This run uses the ASAP7 PDK with modified .lib files. The gates' delay, capacitance and power values were changed, so the results differ from those of the original ASAP7. The other PDK files (.lef, .gds, wire RC) are unchanged.

[config.mk]
export PLATFORM = asap7
export DESIGN_NAME = glb_buf_writer
export DESIGN_NICKNAME = d
export VERILOG_FILES = /design/src/rtl/glb_pkg.sv /design/src/rtl/glb_row_packer.sv /design/src/rtl/glb_buf_writer.sv
export SDC_FILE = /design/constraint.sdc
export NUM_CORES = 1
export LEC_CHECK = 0
export BC_NLDM_LIB_FILES = /design/modified/asap7sc7p5t_AO_RVT_FF_nldm_211120.lib /design/modified/asap7sc7p5t_INVBUF_RVT_FF_nldm_220122.lib /design/modified/asap7sc7p5t_OA_RVT_FF_nldm_211120.lib /design/modified/asap7sc7p5t_SIMPLE_RVT_FF_nldm_211120.lib /design/modified/asap7sc7p5t_SEQ_RVT_FF_nldm_220123.lib
export BUFFER_PORTS_ARGS = -buffer_cell BUFx3_ASAP7_75t_R
export CAP_MARGIN = 10
export CORE_MARGIN = 1.2
export CORE_UTILIZATION = 30
export CORNER = BC
export CTS_BUF_LIST = BUFx8_ASAP7_75t_R
export CTS_CLUSTER_DIAMETER = 10
export CTS_CLUSTER_SIZE = 8
export DETAILED_ROUTE_END_ITERATION = 6
export SLEW_MARGIN = 10
export SYNTH_ARGS = -nofsm -noshare
export SYNTH_HDL_FRONTEND = slang
export SYNTH_HIERARCHICAL = 1
export SYNTH_MINIMUM_KEEP_SIZE = 0
export SYNTH_SLANG_ARGS = --single-unit
[constraint.sdc]
# times in ps, capacitances in fF
create_clock -name clk -period 620 [get_ports clk]
set_clock_uncertainty 20 [all_clocks]
set_input_delay 62 -clock clk [delete_from_list [all_inputs] [get_ports clk]]
set_output_delay 62 -clock clk [all_outputs]
set_load 3 [all_outputs]
[src/rtl/glb_pkg.sv]
// Shared types and width helpers for the global-buffer writer.
package glb_pkg;

    localparam int GLB_STATE_W = 2;

    typedef enum logic [GLB_STATE_W-1:0] {
        IDLE,
        WRITE,
        FLUSH,
        DONE
    } glb_wr_state_e;

    function automatic int glb_addr_w(input int size);
        return $clog2(size);
    endfunction

    function automatic int glb_cnt_w(input int size);
        return $clog2(size) + 1;
    endfunction

    function automatic int glb_idx_w(input int cols);
        return (cols > 1) ? $clog2(cols) : 1;
    endfunction

endpackage

[src/rtl/glb_row_packer.sv]
// Collects accepted words into lane registers and presents the packed row,
// zero-padding every lane at or above the current fill index.
module glb_row_packer
    import glb_pkg::*;
#(
    parameter int DATA_WIDTH = 16,
    parameter int NUM_COL    = 8
) (
    input  logic                          clk,
    input  logic                          rstn,
    input  logic                          accept,
    input  logic [DATA_WIDTH-1:0]         data,
    input  logic                          clear,
    output logic                          row_full,
    output logic [DATA_WIDTH*NUM_COL-1:0] row_data
);

    localparam int IW = glb_idx_w(NUM_COL);
    localparam logic [IW-1:0] LAST = IW'(NUM_COL - 1);

    logic [DATA_WIDTH-1:0] lanes [NUM_COL];
    logic [IW-1:0]         idx;

    assign row_full = accept && (idx == LAST);

    always_ff @(posedge clk or negedge rstn) begin
        if (!rstn) begin
            idx <= '0;
            for (int i = 0; i < NUM_COL; i++) begin
                lanes[i] <= '0;
            end
        end else if (clear) begin
            idx <= '0;
        end else if (accept) begin
            lanes[idx] <= data;
            idx        <= (idx == LAST) ? '0 : idx + IW'(1);
        end
    end

    // The beat being accepted is merged in so a full row can be written
    // on the same edge that takes its last word.
    always_comb begin
        row_data = '0;
        for (int i = 0; i < NUM_COL; i++) begin
            if (IW'(i) < idx) begin
                row_data[i*DATA_WIDTH +: DATA_WIDTH] = lanes[i];
            end else if ((IW'(i) == idx) && accept) begin
                row_data[i*DATA_WIDTH +: DATA_WIDTH] = data;
            end
        end
    end

endmodule

[src/rtl/glb_buf_writer.sv]
// Packs a stream of words into rows of a circular global buffer and tracks
// occupancy against reader pops. Define GLB_WR_ERR_EN for the sticky err flag.
module glb_buf_writer
    import glb_pkg::*;
#(
    parameter int DATA_WIDTH  = 16,
    parameter int NUM_COL     = 8,
    parameter int BUFFER_SIZE = 512,
    parameter int LEN_W       = 16
) (
    input  logic                           clk,
    input  logic                           rstn,
    input  logic                           cfg_start,
    input  logic [LEN_W-1:0]               cfg_len,
    input  logic [DATA_WIDTH-1:0]          s_data,
    input  logic                           s_valid,
    output logic                           s_ready,
    input  logic                           rd_pop,
    output logic                           wr_en,
    output logic [$clog2(BUFFER_SIZE)-1:0] wr_addr,
    output logic [DATA_WIDTH*NUM_COL-1:0]  wr_data,
    output logic                           rd_avail,
    output logic [$clog2(BUFFER_SIZE):0]   count,
    output logic                           busy,
    output logic                           done,
    output logic                           err
);

    localparam int AW = glb_addr_w(BUFFER_SIZE);
    localparam int CW = glb_cnt_w(BUFFER_SIZE);
    localparam int RW = DATA_WIDTH * NUM_COL;
    localparam logic [CW-1:0] FULL = CW'(BUFFER_SIZE);

    glb_wr_state_e    state;
    glb_wr_state_e    state_n;
    logic [LEN_W-1:0] remaining;
    logic [LEN_W-1:0] remaining_n;
    logic [AW-1:0]    ptr;
    logic [CW-1:0]    count_n;
    logic [RW-1:0]    row_data;
    logic             not_full;
    logic             accept;
    logic             row_full;
    logic             row_wr;
    logic             flush_wr;
    logic             pop_ok;
    logic             done_n;

    assign not_full = (count != FULL);
    assign s_ready  = (state == WRITE) && not_full;
    assign accept   = s_valid && s_ready;
    assign busy     = (state != IDLE);
    assign pop_ok   = rd_pop && (count != '0);

    glb_row_packer #(
        .DATA_WIDTH (DATA_WIDTH),
        .NUM_COL    (NUM_COL)
    ) u_packer (
        .clk      (clk),
        .rstn     (rstn),
        .accept   (accept),
        .data     (s_data),
        .clear    (flush_wr),
        .row_full (row_full),
        .row_data (row_data)
    );

    always_comb begin
        state_n     = state;
        remaining_n = remaining;
        row_wr      = 1'b0;
        flush_wr    = 1'b0;
        done_n      = 1'b0;
        unique case (state)
            IDLE: begin
                if (cfg_start) begin
                    remaining_n = cfg_len;
                    state_n     = (cfg_len == '0) ? DONE : WRITE;
                end
            end
            WRITE: begin
                if (accept) begin
                    remaining_n = remaining - LEN_W'(1);
                    row_wr      = row_full;
                    if (remaining == LEN_W'(1)) begin
                        state_n = row_full ? DONE : FLUSH;
                    end
                end
            end
            FLUSH: begin
                if (not_full) begin
                    row_wr   = 1'b1;
                    flush_wr = 1'b1;
                    state_n  = DONE;
                end
            end
            DONE: begin
                done_n  = 1'b1;
                state_n = IDLE;
            end
            default: state_n = IDLE;
        endcase
    end

    // A row write and a pop in the same cycle cancel out.
    always_comb begin
        count_n = count;
        if (row_wr && !pop_ok) begin
            count_n = count + CW'(1);
        end else if (!row_wr && pop_ok) begin
            count_n = count - CW'(1);
        end
    end

    always_ff @(posedge clk or negedge rstn) begin
        if (!rstn) begin
            state     <= IDLE;
            remaining <= '0;
        end else begin
            state     <= state_n;
            remaining <= remaining_n;
        end
    end

    always_ff @(posedge clk or negedge rstn) begin
        if (!rstn) begin
            wr_en    <= 1'b0;
            wr_addr  <= '0;
            wr_data  <= '0;
            ptr      <= '0;
            count    <= '0;
            rd_avail <= 1'b0;
            done     <= 1'b0;
        end else begin
            wr_en    <= row_wr;
            count    <= count_n;
            rd_avail <= (count_n != '0);
            done     <= done_n;
            if (row_wr) begin
                wr_addr <= ptr;
                wr_data <= row_data;
                ptr     <= ptr + AW'(1);
            end
        end
    end

`ifdef GLB_WR_ERR_EN
    logic err_q;

    always_ff @(posedge clk or negedge rstn) begin
        if (!rstn) begin
            err_q <= 1'b0;
        end else if ((rd_pop && (count == '0)) || (cfg_start && busy)) begin
            err_q <= 1'b1;
        end
    end

    assign err = err_q;
`else
    assign err = 1'b0;
`endif

endmodule
[asap7_excerpts/config.mk]
# From asap7/config.mk (excerpt)
# A value set with ?= is a default, which the design's own settings replace.
export DONT_USE_CELLS          = *x1p*_ASAP7* *xp*_ASAP7*
export DONT_USE_CELLS          += SDF* ICG*
export IO_PLACER_H             ?= M4
export IO_PLACER_V             ?= M5
export MIN_ROUTING_LAYER       ?= M2
export MIN_CLK_ROUTING_LAYER   ?= M4
export MAX_ROUTING_LAYER       ?= M7
[asap7_excerpts/tech.lef]
# From asap7/lef/asap7_tech_1x_201209.lef (excerpt)
LAYER M2
  TYPE ROUTING ;
  DIRECTION HORIZONTAL ;
  WIDTH 0.018 ;
  PITCH 0.045 0.036 ;
END M2
LAYER M3
  TYPE ROUTING ;
  DIRECTION VERTICAL ;
  PITCH 0.036 ;
  WIDTH 0.018 ;
END M3
LAYER M4
  TYPE ROUTING ;
  DIRECTION HORIZONTAL ;
  PITCH 0.048 ;
  WIDTH 0.024 ;
END M4
LAYER M5
  TYPE ROUTING ;
  DIRECTION VERTICAL ;
  PITCH 0.048 ;
  WIDTH 0.024 ;
END M5
LAYER M6
  TYPE ROUTING ;
  DIRECTION HORIZONTAL ;
  PITCH 0.064 ;
  WIDTH 0.032 ;
END M6
LAYER M7
  TYPE ROUTING ;
  DIRECTION VERTICAL ;
  PITCH 0.064 ;
  WIDTH 0.032 ;
  TYPE ROUTING ;
  DIRECTION VERTICAL ;
END M7
# From asap7/lef/asap7sc7p5t_28_R_1x_220121a.lef (excerpt)
SITE asap7sc7p5t
  CLASS CORE ;
  SIZE 0.054 BY 0.270 ;
END asap7sc7p5t
[asap7_excerpts/setRC.tcl]
# From asap7/setRC.tcl (excerpt)
# Resistance in kohm and capacitance in fF, per um of wire. Final timing uses extracted values instead.
set_layer_rc -layer M2 -resistance 4.62311E-02 -capacitance 1.84542E-01
set_layer_rc -layer M3 -resistance 3.63251E-02 -capacitance 1.53955E-01
set_layer_rc -layer M4 -resistance 2.03083E-02 -capacitance 1.89434E-01
set_layer_rc -layer M5 -resistance 1.93005E-02 -capacitance 1.71593E-01
set_layer_rc -layer M6 -resistance 1.18619E-02 -capacitance 1.76146E-01
set_layer_rc -layer M7 -resistance 1.25311E-02 -capacitance 1.47030E-01
set_wire_rc -signal -resistance 3.23151E-02 -capacitance 1.73323E-01
set_wire_rc -clock -resistance 5.13971E-02 -capacitance 1.44549E-01
[asap7_excerpts/modified/cells.lib]
/* modified .lib: these are not the original PDK's values */
/* An excerpt, not the whole library; the values are the modified ones that the flow read. It holds,
   for a selection of cell families, the type with the most instances after synthesis (run 1). It
   also covers part of the worst setup path after layout (run 1). Delay tables are given for some
   arcs of that path, cut to the rows and columns near its slews and loads. The other tables are
   samples, cut to their first index points. All files have the units and conditions of the first.
   Everything else is left out. */
/* /design/modified/asap7sc7p5t_AO_RVT_FF_nldm_211120.lib (modified) */
library (asap7sc7p5t_AO_RVT_FF_nldm_211120) {
  delay_model : table_lookup;
  capacitive_load_unit (1,ff);
  leakage_power_unit : "1pW";
  time_unit : "1ps";
  voltage_unit : "1V";
  input_threshold_pct_fall : 50;
  input_threshold_pct_rise : 50;
  nom_voltage : 0.77;
  output_threshold_pct_fall : 50;
  output_threshold_pct_rise : 50;
  slew_lower_threshold_pct_fall : 10;
  slew_lower_threshold_pct_rise : 10;
  slew_upper_threshold_pct_fall : 90;
  slew_upper_threshold_pct_rise : 90;
  lu_table_template (delay_template_7x7_x1) {
    variable_1 : input_net_transition;
    variable_2 : total_output_net_capacitance;
  }
  cell (AO21x1_ASAP7_75t_R) {
    area : 0.08748;
    leakage_power () {
      value : 129.584;
    }
    pin (Y) {
      direction : output;
      function : "(A1 * A2) + (B)";
    }
    pin (A1) {
      direction : input;
      capacitance : 0.483606;
    }
    pin (A2) {
      direction : input;
      capacitance : 0.494655;
    }
    pin (B) {
      direction : input;
      capacitance : 0.494881;
    }
  }
  cell (AO21x2_ASAP7_75t_R) {
    area : 0.10206;
    pin (Y) {
      direction : output;
      function : "(A1 * A2) + (B)";
      timing () {
        related_pin : "A1";
        timing_sense : positive_unate;
        timing_type : combinational;
        cell_fall (delay_template_7x7_x1) {
          index_1 ("20, 40");
          index_2 ("5.76, 11.52");
          values ( \
            "42.3385, 52.8043", \
            "50.2636, 61.034" \
          );
        }
      }
    }
    pin (A1) {
      direction : input;
      capacitance : 0.483315;
    }
    pin (A2) {
      direction : input;
      capacitance : 0.495735;
    }
    pin (B) {
      direction : input;
      capacitance : 0.495933;
    }
  }
}
/* /design/modified/asap7sc7p5t_INVBUF_RVT_FF_nldm_220122.lib (modified) */
library (asap7sc7p5t_INVBUF_RVT_FF_nldm_211120) {
  lu_table_template (delay_template_7x7_x1) {
    variable_1 : input_net_transition;
    variable_2 : total_output_net_capacitance;
  }
  cell (BUFx2_ASAP7_75t_R) {
    area : 0.0729;
    leakage_power () {
      value : 126.119;
    }
    pin (Y) {
      direction : output;
      function : "A";
    }
    pin (A) {
      direction : input;
      capacitance : 0.403929;
    }
  }
  cell (BUFx3_ASAP7_75t_R) {
    area : 0.08748;
    pin (Y) {
      direction : output;
      function : "A";
      timing () {
        related_pin : "A";
        timing_sense : positive_unate;
        timing_type : combinational;
        cell_fall (delay_template_7x7_x1) {
          index_1 ("20, 40, 80, 160");
          index_2 ("23.04, 46.08, 92.16");
          values ( \
            "49.1274, 74.1678, 124.16", \
            "56.086, 81.1395, 131.077", \
            "65.8183, 90.9294, 140.697", \
            "79.375, 104.313, 154.16" \
          );
        }
      }
    }
    pin (A) {
      direction : input;
      capacitance : 0.485459;
    }
  }
  cell (INVx1_ASAP7_75t_R) {
    area : 0.04374;
    leakage_power () {
      value : 34.247;
    }
    pin (Y) {
      direction : output;
      function : "!A";
      timing () {
        related_pin : "A";
        timing_sense : negative_unate;
        timing_type : combinational;
        cell_fall (delay_template_7x7_x1) {
          index_1 ("5, 10, 20, 40");
          index_2 ("0.72, 1.44, 2.88");
          values ( \
            "7.13421, 9.69576, 14.7886", \
            "8.98385, 12.0638, 17.2819", \
            "11.3109, 15.4435, 21.8255", \
            "14.2136, 19.7854, 28.4153" \
          );
        }
      }
    }
    pin (A) {
      direction : input;
      capacitance : 0.485438;
    }
  }
}
/* /design/modified/asap7sc7p5t_OA_RVT_FF_nldm_211120.lib (modified) */
library (asap7sc7p5t_OA_RVT_FF_nldm_211120) {
  lu_table_template (delay_template_7x7_x1) {
    variable_1 : input_net_transition;
    variable_2 : total_output_net_capacitance;
  }
  power_lut_template (power_template_7x7_x1) {
    variable_1 : input_transition_time;
    variable_2 : total_output_net_capacitance;
  }
  cell (OA21x2_ASAP7_75t_R) {
    area : 0.10206;
    leakage_power () {
      value : 163.382;
    }
    pin (Y) {
      direction : output;
      function : "(A1 * B) + (A2 * B)";
      timing () {
        related_pin : "A2";
        timing_sense : positive_unate;
        timing_type : combinational;
        cell_rise (delay_template_7x7_x1) {
          index_1 ("40, 80");
          index_2 ("1.44, 2.88");
          values ( \
            "35.0339, 38.9836", \
            "42.5431, 46.5582" \
          );
        }
      }
      internal_power () {
        related_pin : "B";
        when : "(!A1 * A2)";
        rise_power (power_template_7x7_x1) {
          index_1 ("5, 10, 20");
          index_2 ("1.44, 2.88");
          values ( \
            "0.161403, 0.168872", \
            "0.157017, 0.163991", \
            "0.153482, 0.158472" \
          );
        }
      }
    }
    pin (A1) {
      direction : input;
      capacitance : 0.439033;
    }
    pin (A2) {
      direction : input;
      capacitance : 0.460428;
    }
    pin (B) {
      direction : input;
      capacitance : 0.451788;
    }
  }
}
/* /design/modified/asap7sc7p5t_SIMPLE_RVT_FF_nldm_211120.lib (modified) */
library (asap7sc7p5t_SIMPLE_RVT_FF_nldm_250407) {
  lu_table_template (delay_template_7x7) {
    variable_1 : input_net_transition;
    variable_2 : total_output_net_capacitance;
  }
  power_lut_template (power_template_7x7) {
    variable_1 : input_transition_time;
    variable_2 : total_output_net_capacitance;
  }
  cell (AND2x2_ASAP7_75t_R) {
    area : 0.08748;
    cell_leakage_power : 107.84;
    leakage_power () {
      value : 107.84;
    }
    pin (Y) {
      direction : output;
      function : "(A * B)";
      timing () {
        related_pin : "B";
        timing_sense : positive_unate;
        timing_type : combinational;
        cell_rise (delay_template_7x7) {
          index_1 ("10, 20, 40");
          index_2 ("1.44, 2.88, 5.76");
          values ( \
            "21.1298, 24.4304, 30.148", \
            "24.6497, 27.9486, 33.6933", \
            "29.304, 32.6696, 38.481" \
          );
        }
      }
      internal_power () {
        related_pin : "B";
        rise_power (power_template_7x7) {
          index_1 ("5, 10");
          index_2 ("1.44, 2.88, 5.76");
          values ( \
            "0.617897, 0.638531, 0.658391", \
            "0.608554, 0.62659, 0.64846" \
          );
        }
      }
    }
    pin (A) {
      direction : input;
      capacitance : 0.384558;
    }
    pin (B) {
      direction : input;
      capacitance : 0.392367;
    }
  }
  cell (NAND2x1_ASAP7_75t_R) {
    area : 0.08748;
    cell_leakage_power : 103.692;
    leakage_power () {
      value : 103.692;
    }
    pin (Y) {
      direction : output;
      function : "(!A) + (!B)";
    }
    pin (A) {
      direction : input;
      capacitance : 0.917133;
    }
    pin (B) {
      direction : input;
      capacitance : 0.918467;
    }
  }
  cell (NAND3x1_ASAP7_75t_R) {
    area : 0.16038;
    pin (Y) {
      direction : output;
      function : "(!A) + (!B) + (!C)";
      timing () {
        related_pin : "A";
        timing_sense : negative_unate;
        timing_type : combinational;
        cell_rise (delay_template_7x7) {
          index_1 ("10, 20, 40");
          index_2 ("0.72, 1.44, 2.88");
          values ( \
            "14.4028, 17.8766, 24.6134", \
            "18.4666, 22.8804, 30.0453", \
            "24.3806, 30.1, 39.4018" \
          );
        }
      }
    }
    pin (A) {
      direction : input;
      capacitance : 1.20758;
    }
    pin (B) {
      direction : input;
      capacitance : 1.17467;
    }
    pin (C) {
      direction : input;
      capacitance : 1.1334;
    }
  }
  cell (NOR2x1_ASAP7_75t_R) {
    area : 0.08748;
    cell_leakage_power : 63.3046;
    leakage_power () {
      value : 63.3046;
    }
    pin (Y) {
      direction : output;
      function : "(!A * !B)";
      timing () {
        related_pin : "A";
        timing_sense : negative_unate;
        timing_type : combinational;
        cell_rise (delay_template_7x7) {
          index_1 ("5, 10, 20");
          index_2 ("0.72, 1.44, 2.88");
          values ( \
            "7.61952, 9.74092, 13.8901", \
            "8.98815, 11.1773, 15.3472", \
            "10.7514, 13.3614, 17.9949" \
          );
        }
      }
    }
    pin (A) {
      direction : input;
      capacitance : 1.11123;
    }
    pin (B) {
      direction : input;
      capacitance : 1.12627;
    }
  }
  cell (OR4x1_ASAP7_75t_R) {
    area : 0.10206;
    cell_leakage_power : 69.6559;
    leakage_power () {
      value : 69.6559;
    }
    pin (Y) {
      direction : output;
      function : "(A) + (B) + (C) + (D)";
      timing () {
        related_pin : "C";
        timing_sense : positive_unate;
        timing_type : combinational;
        cell_fall (delay_template_7x7) {
          index_1 ("10, 20, 40");
          index_2 ("2.88, 5.76");
          values ( \
            "45.5372, 56.3113", \
            "47.9358, 58.7138", \
            "52.2096, 63.1022" \
          );
        }
      }
    }
    pin (A) {
      direction : input;
      capacitance : 0.551821;
    }
    pin (B) {
      direction : input;
      capacitance : 0.515462;
    }
    pin (C) {
      direction : input;
      capacitance : 0.514361;
    }
    pin (D) {
      direction : input;
      capacitance : 0.529572;
    }
  }
  cell (TIEHIx1_ASAP7_75t_R) {
    area : 0.04374;
    cell_leakage_power : 1.59997;
    leakage_power () {
      value : 1.59997;
    }
    pin (H) {
      direction : output;
      function : "1";
    }
  }
  cell (XNOR2x2_ASAP7_75t_R) {
    area : 0.16038;
    cell_leakage_power : 180.607;
    leakage_power () {
      value : 180.607;
    }
    pin (Y) {
      direction : output;
      function : "(A * B) + (!A * !B)";
      timing () {
        related_pin : "A";
        timing_sense : non_unate;
        timing_type : combinational;
        cell_rise (delay_template_7x7) {
          index_1 ("5, 10, 20");
          index_2 ("1.44, 2.88");
          values ( \
            "37.7382, 41.8649", \
            "39.8411, 43.9776", \
            "43.5215, 47.6527" \
          );
        }
      }
    }
    pin (A) {
      direction : input;
      capacitance : 0.822502;
    }
    pin (B) {
      direction : input;
      capacitance : 0.770898;
    }
  }
}
/* /design/modified/asap7sc7p5t_SEQ_RVT_FF_nldm_220123.lib (modified) */
library (asap7sc7p5t_SEQ_RVT_FF_nldm_220123) {
  lu_table_template (delay_template_7x7) {
    variable_1 : input_net_transition;
    variable_2 : total_output_net_capacitance;
  }
  power_lut_template (passive_power_template_7x1) {
    variable_1 : input_transition_time;
  }
  cell (DFFASRHQNx1_ASAP7_75t_R) {
    area : 0.37908;
    leakage_power () {
      value : 270.753;
    }
    pin (QN) {
      direction : output;
      function : "IQN";
      timing () {
        related_pin : "CLK";
        timing_sense : non_unate;
        timing_type : rising_edge;
        cell_fall (delay_template_7x7) {
          index_1 ("10, 20");
          index_2 ("2.88, 5.76");
          values ( \
            "88.8619, 106.582", \
            "94.0223, 111.743" \
          );
        }
      }
    }
    pin (CLK) {
      direction : input;
      capacitance : 0.382396;
      internal_power () {
        when : "(!D * !RESETN * !SETN * !QN)";
        rise_power (passive_power_template_7x1) {
          index_1 ("5, 10, 20");
          values ( \
            "0.31443, 0.30988, 0.305474" \
          );
        }
      }
    }
    pin (D) {
      direction : input;
      capacitance : 0.473806;
    }
    pin (RESETN) {
      direction : input;
      capacitance : 0.610211;
    }
    pin (SETN) {
      direction : input;
      capacitance : 0.88499;
    }
    ff (IQN,IQNN) {
      clear : "!SETN";
      clocked_on : "CLK";
      next_state : "!D";
      preset : "!RESETN";
    }
  }
}
# results with the modified .lib
=== After elaboration in Yosys (flattened, before gate mapping) ===
Index checks and enable logic that the tools add are counted.

* Latch bits: 0
* Flip-flop bits (word level): 308
* Memories kept: 0
* Input port bits: 37
* Memory bits (writable): 0
* Output and inout bits: 153
* Memory bits (read-only): 0

* Add/sub/neg operators: 5
* Multipliers: 0
* Reduce and logical (&&, ||, !) cells: 28
* Div/mod/pow operators: 0
* Equality and inequality tests: 17
* Multiplexer cells: 38
* $lt $le $gt $ge: 9
* Shifts and indexed selects: 0
* Bitwise operators: 2

{| class="wikitable"
|+ Operators with widths
! kind !! count
|-
| 2-to-1 mux 16 bit || 18
|-
| bitwise mux 128 bit || 1
|-
| demux 16 bit (select 3 bit) || 1
|-
| case mux 16 bit (2 select lines) || 1
|-
| 2-to-1 mux 10 bit || 2
|-
| nonzero test 10 bit || 2
|-
| equality test 16 x 1 -> 1 bit (second input constant) || 1
|-
| zero test 16 bit || 1
|-
| subtractor 16 x 1 -> 16 bit (second input constant) || 1
|-
| logical AND 1 bit || 15
|-
| equality test 3 bit (first input constant) || 4
|-
| adder 10 x 1 -> 10 bit (second input constant) || 1
|-
| 2-to-1 mux 2 bit || 5
|-
| != test 10 bit (second input constant) || 1
|-
| subtractor 10 x 1 -> 10 bit (second input constant) || 1
|-
| adder 9 x 1 -> 9 bit (second input constant) || 1
|-
| < comparator 3 bit (first input constant) || 3
|-
| 2-to-1 mux 3 bit || 3
|-
| case mux 2 bit (4 select lines) || 1
|-
| equality test 2 x 3 -> 1 bit (first input constant) || 2
|-
| < comparator 1 x 3 -> 1 bit (first input constant) || 2
|-
| < comparator 2 x 3 -> 1 bit (first input constant) || 2
|-
| nonzero test 2 bit || 3
|-
| 2-to-1 mux 1 bit || 5
|-
| 18 further kinds || 22
|}

=== Longest topological paths before layout ===
Gate-level depths: netlist (run 1).

* Word-level depth: 11
* Gate-level depth with buffers: 18

=== By module ===
The synthesis (run 1) kept the hierarchy.

{| class="wikitable"
|+ By module, submodules not included
! module !! area an instance (um2) !! cells each !! times used !! sequential area each (um2)
|-
| glb_buf_writer || 122.078 || 846 || 1 || 67.097
|-
| glb_row_packer || 98.663 || 736 || 1 || 43.594
|}

=== Least setup slack after synthesis (run 1) ===
Ideal clock, no wire load.

* Kind: register to register
* Start: reg count[2]
* End: reg ptr[8]
* Arrival: 600.3 ps
* Required time: 572.2 ps
* Slack: -28.1 ps
* Path buffers: 4
* Cell stages (with the launch flop): 17
* Cells stage by stage: DFFASRHQNx1 AND5x2 NAND3x1 OA21x2 AND2x2 BUFx6f AND3x1 BUFx2 BUFx2 INVx1 OR4x1 AO21x2 BUFx3 OR5x1 OR4x1 NOR2x1 XNOR2x2

* Word-level cells in the longest chain between the ends: 6
* Elaborated cells on any way between the ends: 7
* Those cells by class: 1 x eq/ne; 3 x mux; 3 x reduce/logical

{| class="wikitable"
|+ RTL lines
! what !! RTL line !! RTL
|-
| start: declaration || glb_buf_writer.sv:23 || <nowiki>output logic [$clog2(BUFFER_SIZE):0] count,</nowiki>
|-
| start signal: assignment || glb_buf_writer.sv:136 || <nowiki>count <= count_n;</nowiki>
|-
| != test 10 bit || glb_buf_writer.sv:49 || <nowiki>assign not_full = (count != FULL);</nowiki>
|-
| logical AND 1 bit || glb_buf_writer.sv:50 || <nowiki>assign s_ready = (state == WRITE) && not_full;</nowiki>
|-
| logical AND 1 bit || glb_buf_writer.sv:51 || <nowiki>assign accept = s_valid && s_ready;</nowiki>
|-
| named net accept || glb_buf_writer.sv:42 || <nowiki>logic accept;</nowiki>
|-
| logical AND 1 bit || glb_row_packer.sv:24 || <nowiki>assign row_full = accept && (idx == LAST);</nowiki>
|-
| named net row_full || glb_buf_writer.sv:43 || <nowiki>logic row_full;</nowiki>
|-
| 2-to-1 mux 1 bit || glb_buf_writer.sv:82 || <nowiki>if (accept) begin</nowiki>
|-
| case mux 1 bit (2 select lines) || glb_buf_writer.sv:74 || <nowiki>unique case (state)</nowiki>
|-
| end signal: assignment || glb_buf_writer.sv:142 || <nowiki>ptr <= ptr + AW'(1);</nowiki>
|-
| end: declaration || glb_buf_writer.sv:38 || <nowiki>logic [AW-1:0] ptr;</nowiki>
|}

The timed path passes the listed nets, and every way through them passes these cells.
A chain may end at the register's enable or synchronous reset.

=== Final worst setup path (run 1) ===
* Start: reg count[2]
* End: reg wr_data[48]

* Word-level cells in the longest chain between the ends: 6
* Elaborated cells on any way between the ends: 10
* Those cells by class: 1 x eq/ne; 5 x mux; 4 x reduce/logical

{| class="wikitable"
|+ RTL lines
! what !! RTL line !! RTL
|-
| != test 10 bit || glb_buf_writer.sv:49 ||
|-
| logical AND 1 bit || glb_buf_writer.sv:50 ||
|-
| logical AND 1 bit || glb_buf_writer.sv:51 ||
|-
| named net accept || glb_buf_writer.sv:42 ||
|-
| logical AND 1 bit || glb_row_packer.sv:24 ||
|-
| named net row_full || glb_buf_writer.sv:43 ||
|-
| 2-to-1 mux 1 bit || glb_buf_writer.sv:82 ||
|-
| case mux 1 bit (2 select lines) || glb_buf_writer.sv:74 ||
|-
| end signal: assignment || glb_buf_writer.sv:141 || <nowiki>wr_data <= row_data;</nowiki>
|-
| end: declaration || glb_buf_writer.sv:21 || <nowiki>output logic [DATA_WIDTH*NUM_COL-1:0] wr_data,</nowiki>
|}

The timed path passes the listed nets, and every way through them passes these cells.

=== Cells and area after synthesis (run 1), for the excerpt's cell types ===
{| class="wikitable"
|+ Instances and area
! cell type !! count !! total area (um2)
|-
| DFFASRHQNx1 || 292 || 110.691
|-
| INVx1 || 279 || 12.203
|-
| AND2x2 || 157 || 13.734
|-
| AO21x1 || 146 || 12.772
|-
| BUFx2 || 145 || 10.570
|-
| OA21x2 || 133 || 13.574
|-
| NAND2x1 || 132 || 11.547
|-
| BUFx3 || 13 || 1.137
|-
| OR4x1 || 12 || 1.225
|-
| NOR2x1 || 12 || 1.050
|-
| XNOR2x2 || 6 || 0.962
|-
| TIEHIx1 || 2 || 0.087
|-
| NAND3x1 || 1 || 0.160
|-
| AO21x2 || 1 || 0.102
|-
| other types (30) || 251 || 30.924
|-
| total || 1582 || 220.741
|}

=== Worst setup path after layout (run 1), arc by arc ===
Extracted parasitics: loads include the wires, and delays are computed at the effective capacitance, not at the whole load.

* Kind: register to register
* Launch clock arrival: 84.9 ps

{| class="wikitable"
|+ Arc by arc
! cell type !! timing arc !! transitions !! wire delay to the input (ps) !! input transition (ps) !! load (fF) !! arc delay (ps) !! arrival at the output (ps)
|-
| DFFASRHQNx1 || CLK -> QN || rise -> fall || 0.0 || 12.7 || 4.10 || 97.6 || 182.5
|-
| AND5x2 || C -> Y || fall -> fall || 0.2 || 62.5 || 7.40 || 54.6 || 237.3
|-
| NAND3x1 || A -> Y || fall -> rise || 2.0 || 32.8 || 1.91 || 30.2 || 269.4
|-
| OA21x2 || A2 -> Y || rise -> rise || 0.1 || 51.0 || 1.82 || 38.1 || 307.6
|-
| AND2x2 || B -> Y || rise -> rise || 0.2 || 16.4 || 1.00 || 22.4 || 330.2
|-
| AND3x1 || B -> Y || rise -> rise || 0.1 || 10.8 || 1.13 || 25.5 || 355.8
|-
| INVx1 || A -> Y || rise -> fall || 0.1 || 15.9 || 1.63 || 14.8 || 370.7
|-
| OR4x1 || C -> Y || fall -> fall || 0.0 || 18.3 || 2.93 || 47.6 || 418.3
|-
| AO21x2 || A1 -> Y || fall -> fall || 0.3 || 29.3 || 11.37 || 54.7 || 473.3
|-
| BUFx3 || A -> Y || fall -> fall || 3.2 || 52.0 || 63.64 || 75.1 || 551.7
|-
| AO21x1 || A2 -> Y || fall -> fall || 46.2 || 219.2 || 0.56 || 56.0 || 653.9
|}

* Arrival: 654.0 ps
* Required time: 674.8 ps
* Slack: 20.9 ps

# results with the modified .lib
==> flow_summary.yaml, run 1 <==
floorplan:
  pin_count: 190
  num_rows: 99
  initial_core_util_pct: 30.5
  die_x_um: 29.5
  dieArea_um2: 872
  core_um2: 723
  die_h_um: 29.5
clock_tree:
  insertion_delay_ps: 87
  cts_buffers: 43
  clock_sinks: 292
  cts_tree: "built"
  root_buffer: "BUFx8"
  cts.htree.levels: 2
  cts.clk_slew.worst_paths_ps: 13
  postCtsSetupRepairBufs: 0
  cts.path.max_buffers: 3
global_routing:
  grt_overflow: 0
  grtUsageTotal_pct: 7.48
  grt_pass1_wl_um: 8210
  grt_pass1_vias: 14000
  grt_start_max_net_pins: 125
critical_path:
  start_kind: "flip-flop"
  required_ps: 675
  arrival_ps: 654
  crit_path_max_fanout: 86
  endpoint_kind: "flip-flop"
  crit_type: "flip-flop to flip-flop"
sta:
  hold_viol: 0
  fin_setup_tns_ps: 0
  min_period_ps: 599
  tightest_slew_ps: 244
  setup_viol: 0
  slew_headroom_pct: 23.9
  slew_violations: 0
  period_share_pct: 96.6
  rsz0062_at_grt: "no"
  timing.fmax_ghz: 1.67
  worst_slack_ps: 20.9
finish:
  nets: 2046
  antenna_cells: 0
  stdcell_count: 2261
  drive_gt1_share_pct: 31.6
  final_util_pct: 35.6
  syn_to_final_growth_pct: 16.7
synth:
  synthesis.area_um2: 221
  synth.area.top_cells: "DFFASRHQNx1 50%, AND2x2 6.2%, OA21x2 6.1%"
  synth_top_area_share_pct: 50.1
  syn_inst: 1582
  yosysWarnings: 33
  async_flop_share_pct: 100
  avgSynthCellArea_um2: 0.140
  ys_seq_area_share_pct: 50.1
  ys_seq_elements: 292
  ys.flop_type: "DFFASRHQNx1"
  synth_area_leader_cell: "DFFASRHQNx1"
  synth_cell_types: 44
routing:
  wl_um: 5520
  initialDrtViolationCount: 357
  final_antenna_net_count: 0
  wl_per_cell_um: 2.44
  firstDrtPassIters: 4
  dr_total_vias: 15200
  drc: 0
  vias_per_cell: 6.74
min_path:
  hold_path_class: "primary input to flip-flop"
power:
  clockPowerShare_pct: 17.9
  total_power_w: 0.00302
  p_int_w: 0.00198
  powerDensity_nw_per_um2: 11700
  leakage_nw: 183
  p_comb_share_pct: 44.6
  p_seq_share_pct: 37.5
  netSwitchingFraction_pct: 34.4
  vdd_drop_max_mv: 3.87
  switching_power_w: 0.00104
placement:
  placed_cells: 2158
  gp_congestion: 0.554
  dp_hpwl_um: 3550
  dp_slack_ps: 22.5
  io_buffers: 188
flow_run:
  drv_cap: 0
status:
  status: "finished clean"
-- power groups by stage --
stage	Clock [W]	Combinational (W)	Sequential [W]
finish	0.000541	0.00135	0.00113
global route	0.000577	0.00143	0.00115
CTS	0.000554	0.00136	0.00113
detailed placement	0	0.00134	0.00115
global placement	0	0.00133	0.00114
floorplan	0	0.00106	0.00112
-- worst paths after layout --
check / start / endpoint / slack (ps) / depth (start not counted)
worst max-delay path: count[2] / wr_data[48] / 21 / 10
worst min register to register: remaining[13] / remaining[13] / 49 / 1
worst max register to register: count[2] / wr_data[48] / 21 / 10
worst min-delay path: s_data[15] / u_packer/lanes[127] / 8 / 3
min in group asynchronous: rstn / wr_data[52] / 20 / 5
max in group asynchronous: rstn / done / 441 / 6
-- per-stage QoR --
stage | cell area [um^2] | hold WS [ps]
CTS | 257 | 0.159
detailed placement | 245 | 45.2
global placement | 245 | 45.7
finish | 258 | 7.89
global route | 258 | 1.33
floorplan | 234 | 10.9
-- placed cells by master (no fill, tap or decap), types with 3 or more instances in the layout --
| master | Yosys | final |
|---|---|---|
| AOI22x1 | 7 | 7 |
| XNOR2x2 | 6 | 6 |
| XNOR2x1 | 3 | 3 |
| BUFx2 | 145 | 52 |
| XOR2x2 | 6 | 6 |
| BUFx8 | 0 | 45 |
| OR5x1 | 7 | 7 |
| AO22x1 | 66 | 66 |
| AOI21x1 | 10 | 10 |
| NAND2x1 | 132 | 132 |
| TIEHIx1 | 2 | 292 |
| AO32x1 | 53 | 53 |
| OR4x1 | 12 | 12 |
| OR2x2 | 7 | 7 |
| DFFASRHQNx1 | 292 | 292 |
| INVx2 | 2 | 4 |
| NOR2x1 | 12 | 12 |
| BUFx3 | 13 | 209 |
| AND5x1 | 5 | 5 |
| BUFx6f | 14 | 4 |
| INVx1 | 279 | 279 |
| OAI21x1 | 9 | 9 |
| AND3x1 | 21 | 21 |
| OR3x1 | 10 | 10 |
| AND2x2 | 157 | 157 |
| OA21x2 | 133 | 133 |
| AND4x1 | 7 | 7 |
| INVx4 | 1 | 4 |
| AO21x1 | 146 | 146 |
| OAI22x1 | 6 | 6 |
-- timing repair --
action                                  in CTS  in global routing
hold endpoints to repair                   254                  2
hold buffers                                52                  1
endpoints found under the setup margin       0                 56
-- cell type report --
| type | instances | area (um^2) |
|---|---|---|
| Sequential cell | 292 | 111 |
| Timing Repair Buffer | 268 | 23.3 |
| Inverter | 282 | 12.5 |
| Multi-Input combinational cell | 829 | 83.1 |
| Tap cell | 248 | 7.23 |
| Fill cell | 3543 | 466 |
| Clock buffer | 43 | 7.52 |
| Clock inverter | 6 | 0.423 |
| Tie cell | 293 | 12.8 |
-- synthesized netlist by cell type, types with 3 or more instances --
cell,instances
DFFASRHQNx1,292
INVx1,279
AND2x2,157
AO21x1,146
BUFx2,145
OA21x2,133
NAND2x1,132
AO22x1,66
AO32x1,53
AND3x1,21
BUFx6f,14
BUFx3,13
NOR2x1,12
OR4x1,12
AOI21x1,10
OR3x1,10
OAI21x1,9
AND4x1,7
AOI22x1,7
OR2x2,7
OR5x1,7
OAI22x1,6
XNOR2x2,6
XOR2x2,6
AND5x1,5
BUFx4f,3
XNOR2x1,3
-- routing by layer --
layer	vias to the layer above	GRT usage, %	part of all wire (%)	wire (um)
M1	5588	-	-	-
M6	0	0	0	0
M7	-	0	0	0
M5	0	1.78	3.5	193
M2	8638	17.3	39	2160
M4	181	2.12	7.8	428
M3	821	15.3	50	2740
-- registers in the layout, indices dropped and copies added, names as in the netlist --
register	count
wr_data	128
u_packer/lanes	112
remaining	16
count	10
ptr	9
wr_addr	9
u_packer/idx	3
state	2
done	1
rd_avail	1
wr_en	1
-- critical path, stage by stage (launching register included) --
cell         delay [ps]
DFFASRHQNx1          98
AND5x2               55
NAND3x1              30
OA21x2               38
AND2x2               22
AND3x1               26
INVx1                15
OR4x1                48
AO21x2               55
BUFx3                75
AO21x1               56
-- logic make-up after synthesis --
logic type      Yosys count  share of synthesized area (%)
buf+inv                 458                           12.1
compound gates          438                           21.1
simple gates            376                           15.5
flops                   292                           50.1
xor+xnor                 15                           1.11
other cells               3                         0.0594
Power figures use the tool's default switching activity.
==> inputs of run 2 (changes only) <==
--- a/config.mk
+++ b/config.mk
@@ -8,6 +8,8 @@
 export BC_NLDM_LIB_FILES = /design/modified/asap7sc7p5t_AO_RVT_FF_nldm_211120.lib /design/modified/asap7sc7p5t_INVBUF_RVT_FF_nldm_220122.lib /design/modified/asap7sc7p5t_OA_RVT_FF_nldm_211120.lib /design/modified/asap7sc7p5t_SIMPLE_RVT_FF_nldm_211120.lib /design/modified/asap7sc7p5t_SEQ_RVT_FF_nldm_220123.lib
 export BUFFER_PORTS_ARGS = -buffer_cell BUFx3_ASAP7_75t_R
 export CAP_MARGIN = 10
+export CELL_PAD_IN_SITES_DETAIL_PLACEMENT = 0
+export CELL_PAD_IN_SITES_GLOBAL_PLACEMENT = 1
 export CORE_MARGIN = 1.2
 export CORE_UTILIZATION = 30
 export CORNER = BC
@@ -15,6 +17,8 @@
 export CTS_CLUSTER_DIAMETER = 10
 export CTS_CLUSTER_SIZE = 8
 export DETAILED_ROUTE_END_ITERATION = 6
+export PLACE_DENSITY_LB_ADDON = 0.1
+export RECOVER_POWER = 25
 export SLEW_MARGIN = 10
 export SYNTH_ARGS = -nofsm -noshare
 export SYNTH_HDL_FRONTEND = slang
# results with the modified .lib
==> run 2 against run 1 <==
Compared with the run above: the run now ends with capacitance limit, slew limit unresolved; flip-flop and latch count unchanged; final cell count increased by 0.13%; cell area about the same; via count increased by 1.5%; critical endpoint is now wr_data[49]; highest routed layer unchanged.
==> flow_summary.yaml, run 2 (same netlist as run 1, synthesis figures left out) <==
status:
  status: "complete, but fails checks"
  failed_checks: "capacitance limit, slew limit"
global_routing:
  grt_overflow: 0
  grt_pass1_wl_um: 8440
  grt_start_max_net_pins: 121
  grtUsageTotal_pct: 7.77
  grt_pass1_vias: 13800
flow_run:
  drv_cap: 1
finish:
  drive_gt1_share_pct: 31.8
  antenna_cells: 0
  regArea_um2: 111
  nets: 2052
  num-fill-cells: 3678
  final_cell_mix: "292 x DFFASRHQNx1, 292 x TIEHIx1, 278 x INVx1"
  syn_to_final_growth_pct: 16.7
  multiInputGateArea_um2: 83.1
  final_util_pct: 35.6
  largest_register: "wr_data"
  reg_top3: "wr_data: 128 flops, u_packer/lanes: 112 flops, remaining: 16 flops"
  largest_reg_flops: 128
power:
  powerDensity_nw_per_um2: 11800
  p_comb_share_pct: 44.9
  p_int_w: 0.00199
  p_seq_share_pct: 37.4
  switching_power_w: 0.00104
  clockPowerShare_pct: 17.8
  netSwitchingFraction_pct: 34.3
  vdd_drop_max_mv: 3.12
  leakage_nw: 184
critical_path:
  crit_type: "flip-flop to flip-flop"
  crit_chain: "AND5x2, NAND3x1, OA21x2, AND2x2, AND3x1, INVx1, OR4x1, AO21x2, BUFx4, AO21x1"
  slowest_delay_ps: 95
  required_ps: 674
  crit_family: "simple AND/OR/NAND/NOR gates"
  crit_path_max_fanout: 87
  arrival_ps: 653
  slowest_stage: "DFFASRHQNx1"
  path_buf_inv: 2
  endpoint_kind: "flip-flop"
  start_kind: "flip-flop"
  reg2reg_slack_ps: 21
routing:
  wl_m4_um: 370
  wl_m3_um: 2650
  initialDrtViolationCount: 267
  wl_um: 5720
  m2_length_um: 2520
  vias_per_cell: 6.83
  wl_per_cell_um: 2.52
  firstDrtPassIters: 4
  drc: 0
  final_antenna_net_count: 0
  dr_total_vias: 15500
clock_tree:
  cts.htree.levels: 2
  cts.clk_slew.worst_paths_ps: 14
  postCtsSetupRepairBufs: 0
  root_buffer: "BUFx8"
  cts_tree: "built"
  cts.path.max_buffers: 3
  clock_sinks: 292
  insertion_delay_ps: 87
  cts_buffers: 42
placement:
  gp_congestion: 0.535
  io_buffers: 188
  dp_slack_ps: 17.8
  dp_hpwl_um: 3540
sta:
  fin_setup_tns_ps: 0
  hold_viol: 0
  timing.fmax_ghz: 1.67
  slew_violations: 217
  setup_viol: 0
  min_period_ps: 599
  slew_headroom_pct: -45.9
  rsz0062_at_grt: "yes"
  tightest_slew_ps: 467
  period_share_pct: 96.6
  worst_slack_ps: 21.1
min_path:
  hold_path_class: "primary input to flip-flop"
floorplan:
  core_um2: 723
  initial_core_util_pct: 30.5
  dieArea_um2: 872
  num_rows: 99
  pin_count: 190
  die_x_um: 29.5
  die_h_um: 29.5
run 2: layout make-up:
| class | count | share of cell area [%] |
|---|---|---|
| clock inverter | 2 | 0.0566 |
| sequential | 292 | 43.0 |
| clock buffer | 43 | 2.92 |
| timing repair buffer | 275 | 9.13 |
| tie | 293 | 4.98 |
| multi-input combinational | 829 | 32.3 |
| inverter | 282 | 4.85 |
| tap | 248 | 2.81 |
run 2: stage by stage:
step | power, W | hold WS [ps] | cells | area (um^2)
after floorplan | 0.00218 | 10.9 | 1872 | 234
after global placement | 0.00250 | 46.1 | 2164 | 246
after detailed placement | 0.00250 | 47.7 | 2164 | 246
after CTS | 0.00306 | 0.0488 | 2264 | 258
after global routing | 0.00318 | 0.873 | 2264 | 258
final | 0.00303 | 7.15 | 2264 | 258
run 2: layer usage:
metal / global-route usage [%] / part of all wire, %
M2: 19.7 / 44
M3: 14.7 / 46
M4: 1.94 / 6.5
M5: 1.81 / 3.2
M6: 0 / 0
M7: 0 / 0
run 2: worst paths after layout:
check                               from            end  depth (start not counted)
max                             count[3]    wr_data[49]                         10
min                           cfg_len[2]   remaining[2]                          5
max reg2reg                     count[3]    wr_data[49]                         10
min reg2reg                remaining[13]  remaining[13]                          1
max in group asynchronous           rstn       count[8]                          4
min in group asynchronous           rstn       count[4]                          4
run 2: power groups by stage:
stage          registers, W  clock network (W)  logic [W]
2_1_floorplan       0.00112                  0    0.00106
3_3_place_gp        0.00114                  0    0.00136
3_5_place_dp        0.00114                  0    0.00136
4_1_cts             0.00113           0.000553    0.00138
5_1_grt             0.00115           0.000580    0.00145
6_report            0.00113           0.000538    0.00136
run 2: repair_timing:
action / in CTS / in global routing
endpoints found under the hold margin: 250 / 0
hold buffers: 55 / 0
setup endpoints to repair: 0 / 81
run 2: tightest hold or removal path, delay by kind of cell:
kind                   cells  cell delay (ps)
AOI/OAI and AO/OA          2               23
buffers and inverters      3               51
==> inputs of run 3 (changes only) <==
--- a/config.mk
+++ b/config.mk
@@ -19,7 +19,8 @@
 export DETAILED_ROUTE_END_ITERATION = 6
 export PLACE_DENSITY_LB_ADDON = 0.1
 export RECOVER_POWER = 25
-export SLEW_MARGIN = 10
+export REMOVE_ABC_BUFFERS = 1
+export SLEW_MARGIN = 0
 export SYNTH_ARGS = -nofsm -noshare
 export SYNTH_HDL_FRONTEND = slang
 export SYNTH_HIERARCHICAL = 1
# results with the modified .lib
==> run 3 against run 2 <==
Compared with the run above: the flow finishes with violations (slew limit); wire length is 0.80% lower; combinational power hardly changed; register-to-register slack better by 3 ps; sequential share of layout area is 0.056 points lower; global-route usage is 0.099 points lower.
==> flow_summary.yaml, run 3 (same netlist as run 1, synthesis figures left out) <==
routing:
  initialDrtViolationCount: 411
  final_antenna_net_count: 0
  dr_total_vias: 15400
  firstDrtPassIters: 4
  vias_per_cell: 6.80
  drc: 0
  wl_per_cell_um: 2.50
  wl_um: 5670
floorplan:
  pin_count: 190
  core_um2: 723
  initial_core_util_pct: 30.5
  dieArea_um2: 872
  die_h_um: 29.5
  num_rows: 99
  die_x_um: 29.5
critical_path:
  start_kind: "flip-flop"
  crit_path_max_fanout: 69
  crit_family: "simple AND/OR/NAND/NOR gates"
  required_ps: 661
  path_buf_inv: 3
  crit_type: "flip-flop to flip-flop"
  cp.depth: 12
  endpoint_kind: "flip-flop"
  slowest_delay_ps: 94
  crit_chain: "AND3x1, NAND3x1, OA21x2, AND2x2, AND3x1, INVx1, OR4x1, AO21x2, INVx5, BUFx6f, AND2x2, AO21x1"
  r2r_cells: 12
  arrival_ps: 637
  slowest_stage: "DFFASRHQNx1"
global_routing:
  grt_overflow: 0
  grt_pass1_vias: 13900
  grt_pass1_wl_um: 8370
  grt_start_max_net_pins: 112
  grtUsageTotal_pct: 7.67
sta:
  slew_headroom_pct: -36.2
  hold_viol: 0
  period_share_pct: 96.2
  setup_viol: 0
  slew_violations: 218
  tightest_slew_ps: 436
  min_period_ps: 596
  timing.fmax_ghz: 1.68
  hold_slack_ps: 6.94
finish:
  largest_register: "wr_data"
  nets: 2055
  drive_gt1_share_pct: 31.9
  stdcell_count: 2268
  antenna_cells: 0
  syn_to_final_growth_pct: 16.8
  final_cell_mix: "292 x DFFASRHQNx1, 292 x TIEHIx1, 278 x INVx1"
  stdcell_area_um2: 258
  reg_top3: "wr_data: 128 flops, u_packer/lanes: 112 flops, remaining: 16 flops"
  largest_reg_flops: 128
clock_tree:
  root_buffer: "BUFx8"
  cts_buffers: 42
  cts_tree: "built"
  cts.path.max_buffers: 3
  insertion_delay_ps: 87
  cts.htree.levels: 2
  clock_sinks: 292
  cts.clk_slew.worst_paths_ps: 14
min_path:
  worstHoldPathCells: 3
  hold_path_class: "primary input to flip-flop"
flow_run:
  drv_cap: 0
placement:
  gp_congestion: 0.526
  io_buffers: 188
  dp_hpwl_um: 3450
  place_area_um2: 246
  placed_cells: 2159
power:
  leakage_nw: 184
  vdd_drop_max_mv: 3.18
  powerDensity_nw_per_um2: 11800
  total_power_w: 0.00305
status:
  status: "complete, but fails checks"
  failed_checks: "slew limit"
==> run 3: cell types whose count changed in the layout (fill, tap and decap cells not counted), sizes merged <==
cell / delta
BUF: +5
INV: -1
==> run 3: layout make-up <==
type	instances	area [um^2]
Multi-Input combinational cell	829	83.1
Clock buffer	45	7.87
Clock inverter	1	0.0729
Tie cell	293	12.8
Sequential cell	292	111
Inverter	282	12.5
Timing Repair Buffer	278	23.6
Fill cell	3731	465
Tap cell	248	7.23
==> run 3: per-stage QoR <==
stage	utilization, %	setup slack, ps	TNS [ps]
floorplan	-	-514	-67220
global placement	34.0	25.2	0
detailed placement	34.0	21.4	0
CTS	35.6	18.6	0
global route	35.7	-0.256	-0.658
finish	35.7	23.9	0
==> run 3: worst paths after layout <==
check / start / endpoint / slack, ps
max in group asynchronous: rstn / wr_addr[8] / 392
worst min register to register: remaining[13] / remaining[13] / 50
worst max-delay path: count[6] / wr_data[15] / 24
worst max register to register: count[6] / wr_data[15] / 24
worst min-delay path: s_data[10] / u_packer/lanes[26] / 7
min in group asynchronous: rstn / wr_data[32] / 59
==> run 3: worst register-to-register path: stages, from the launching register on <==
cell         delay [ps]
DFFASRHQNx1          94
AND3x1               44
NAND3x1              41
OA21x2               37
AND2x2               22
AND3x1               26
INVx1                16
OR4x1                46
AO21x2               53
INVx5                36
BUFx6f               40
AND2x2               77
AO21x1               18
==> run 3: timing repair <==
action | 4_1_cts | 5_1_grt
setup endpoints to repair | 0 | 49
hold endpoints to repair | 232 | 1
setup buffers | 0 | 4
hold buffers | 58 | 1
==> run 3: power by group <==
part | switching [W] | internal, W
Combinational | 0.000697 | 0.000663
Sequential | 0.000137 | 0.00100
Clock | 0.000211 | 0.000345
==> run 3: metal layers <==
| metal | global-route usage [%] | share of wire, % | vias up | wire, um |
|---|---|---|---|---|
| M7 | 0 | 0 | - | 0 |
| M6 | 0 | 0 | 0 | 0 |
| M5 | 1.62 | 2.7 | 0 | 154 |
| M4 | 2.27 | 6.8 | 152 | 386 |
| M3 | 14.8 | 46 | 649 | 2630 |
| M2 | 18.9 | 44 | 9020 | 2500 |
| M1 | - | - | 5607 | - |
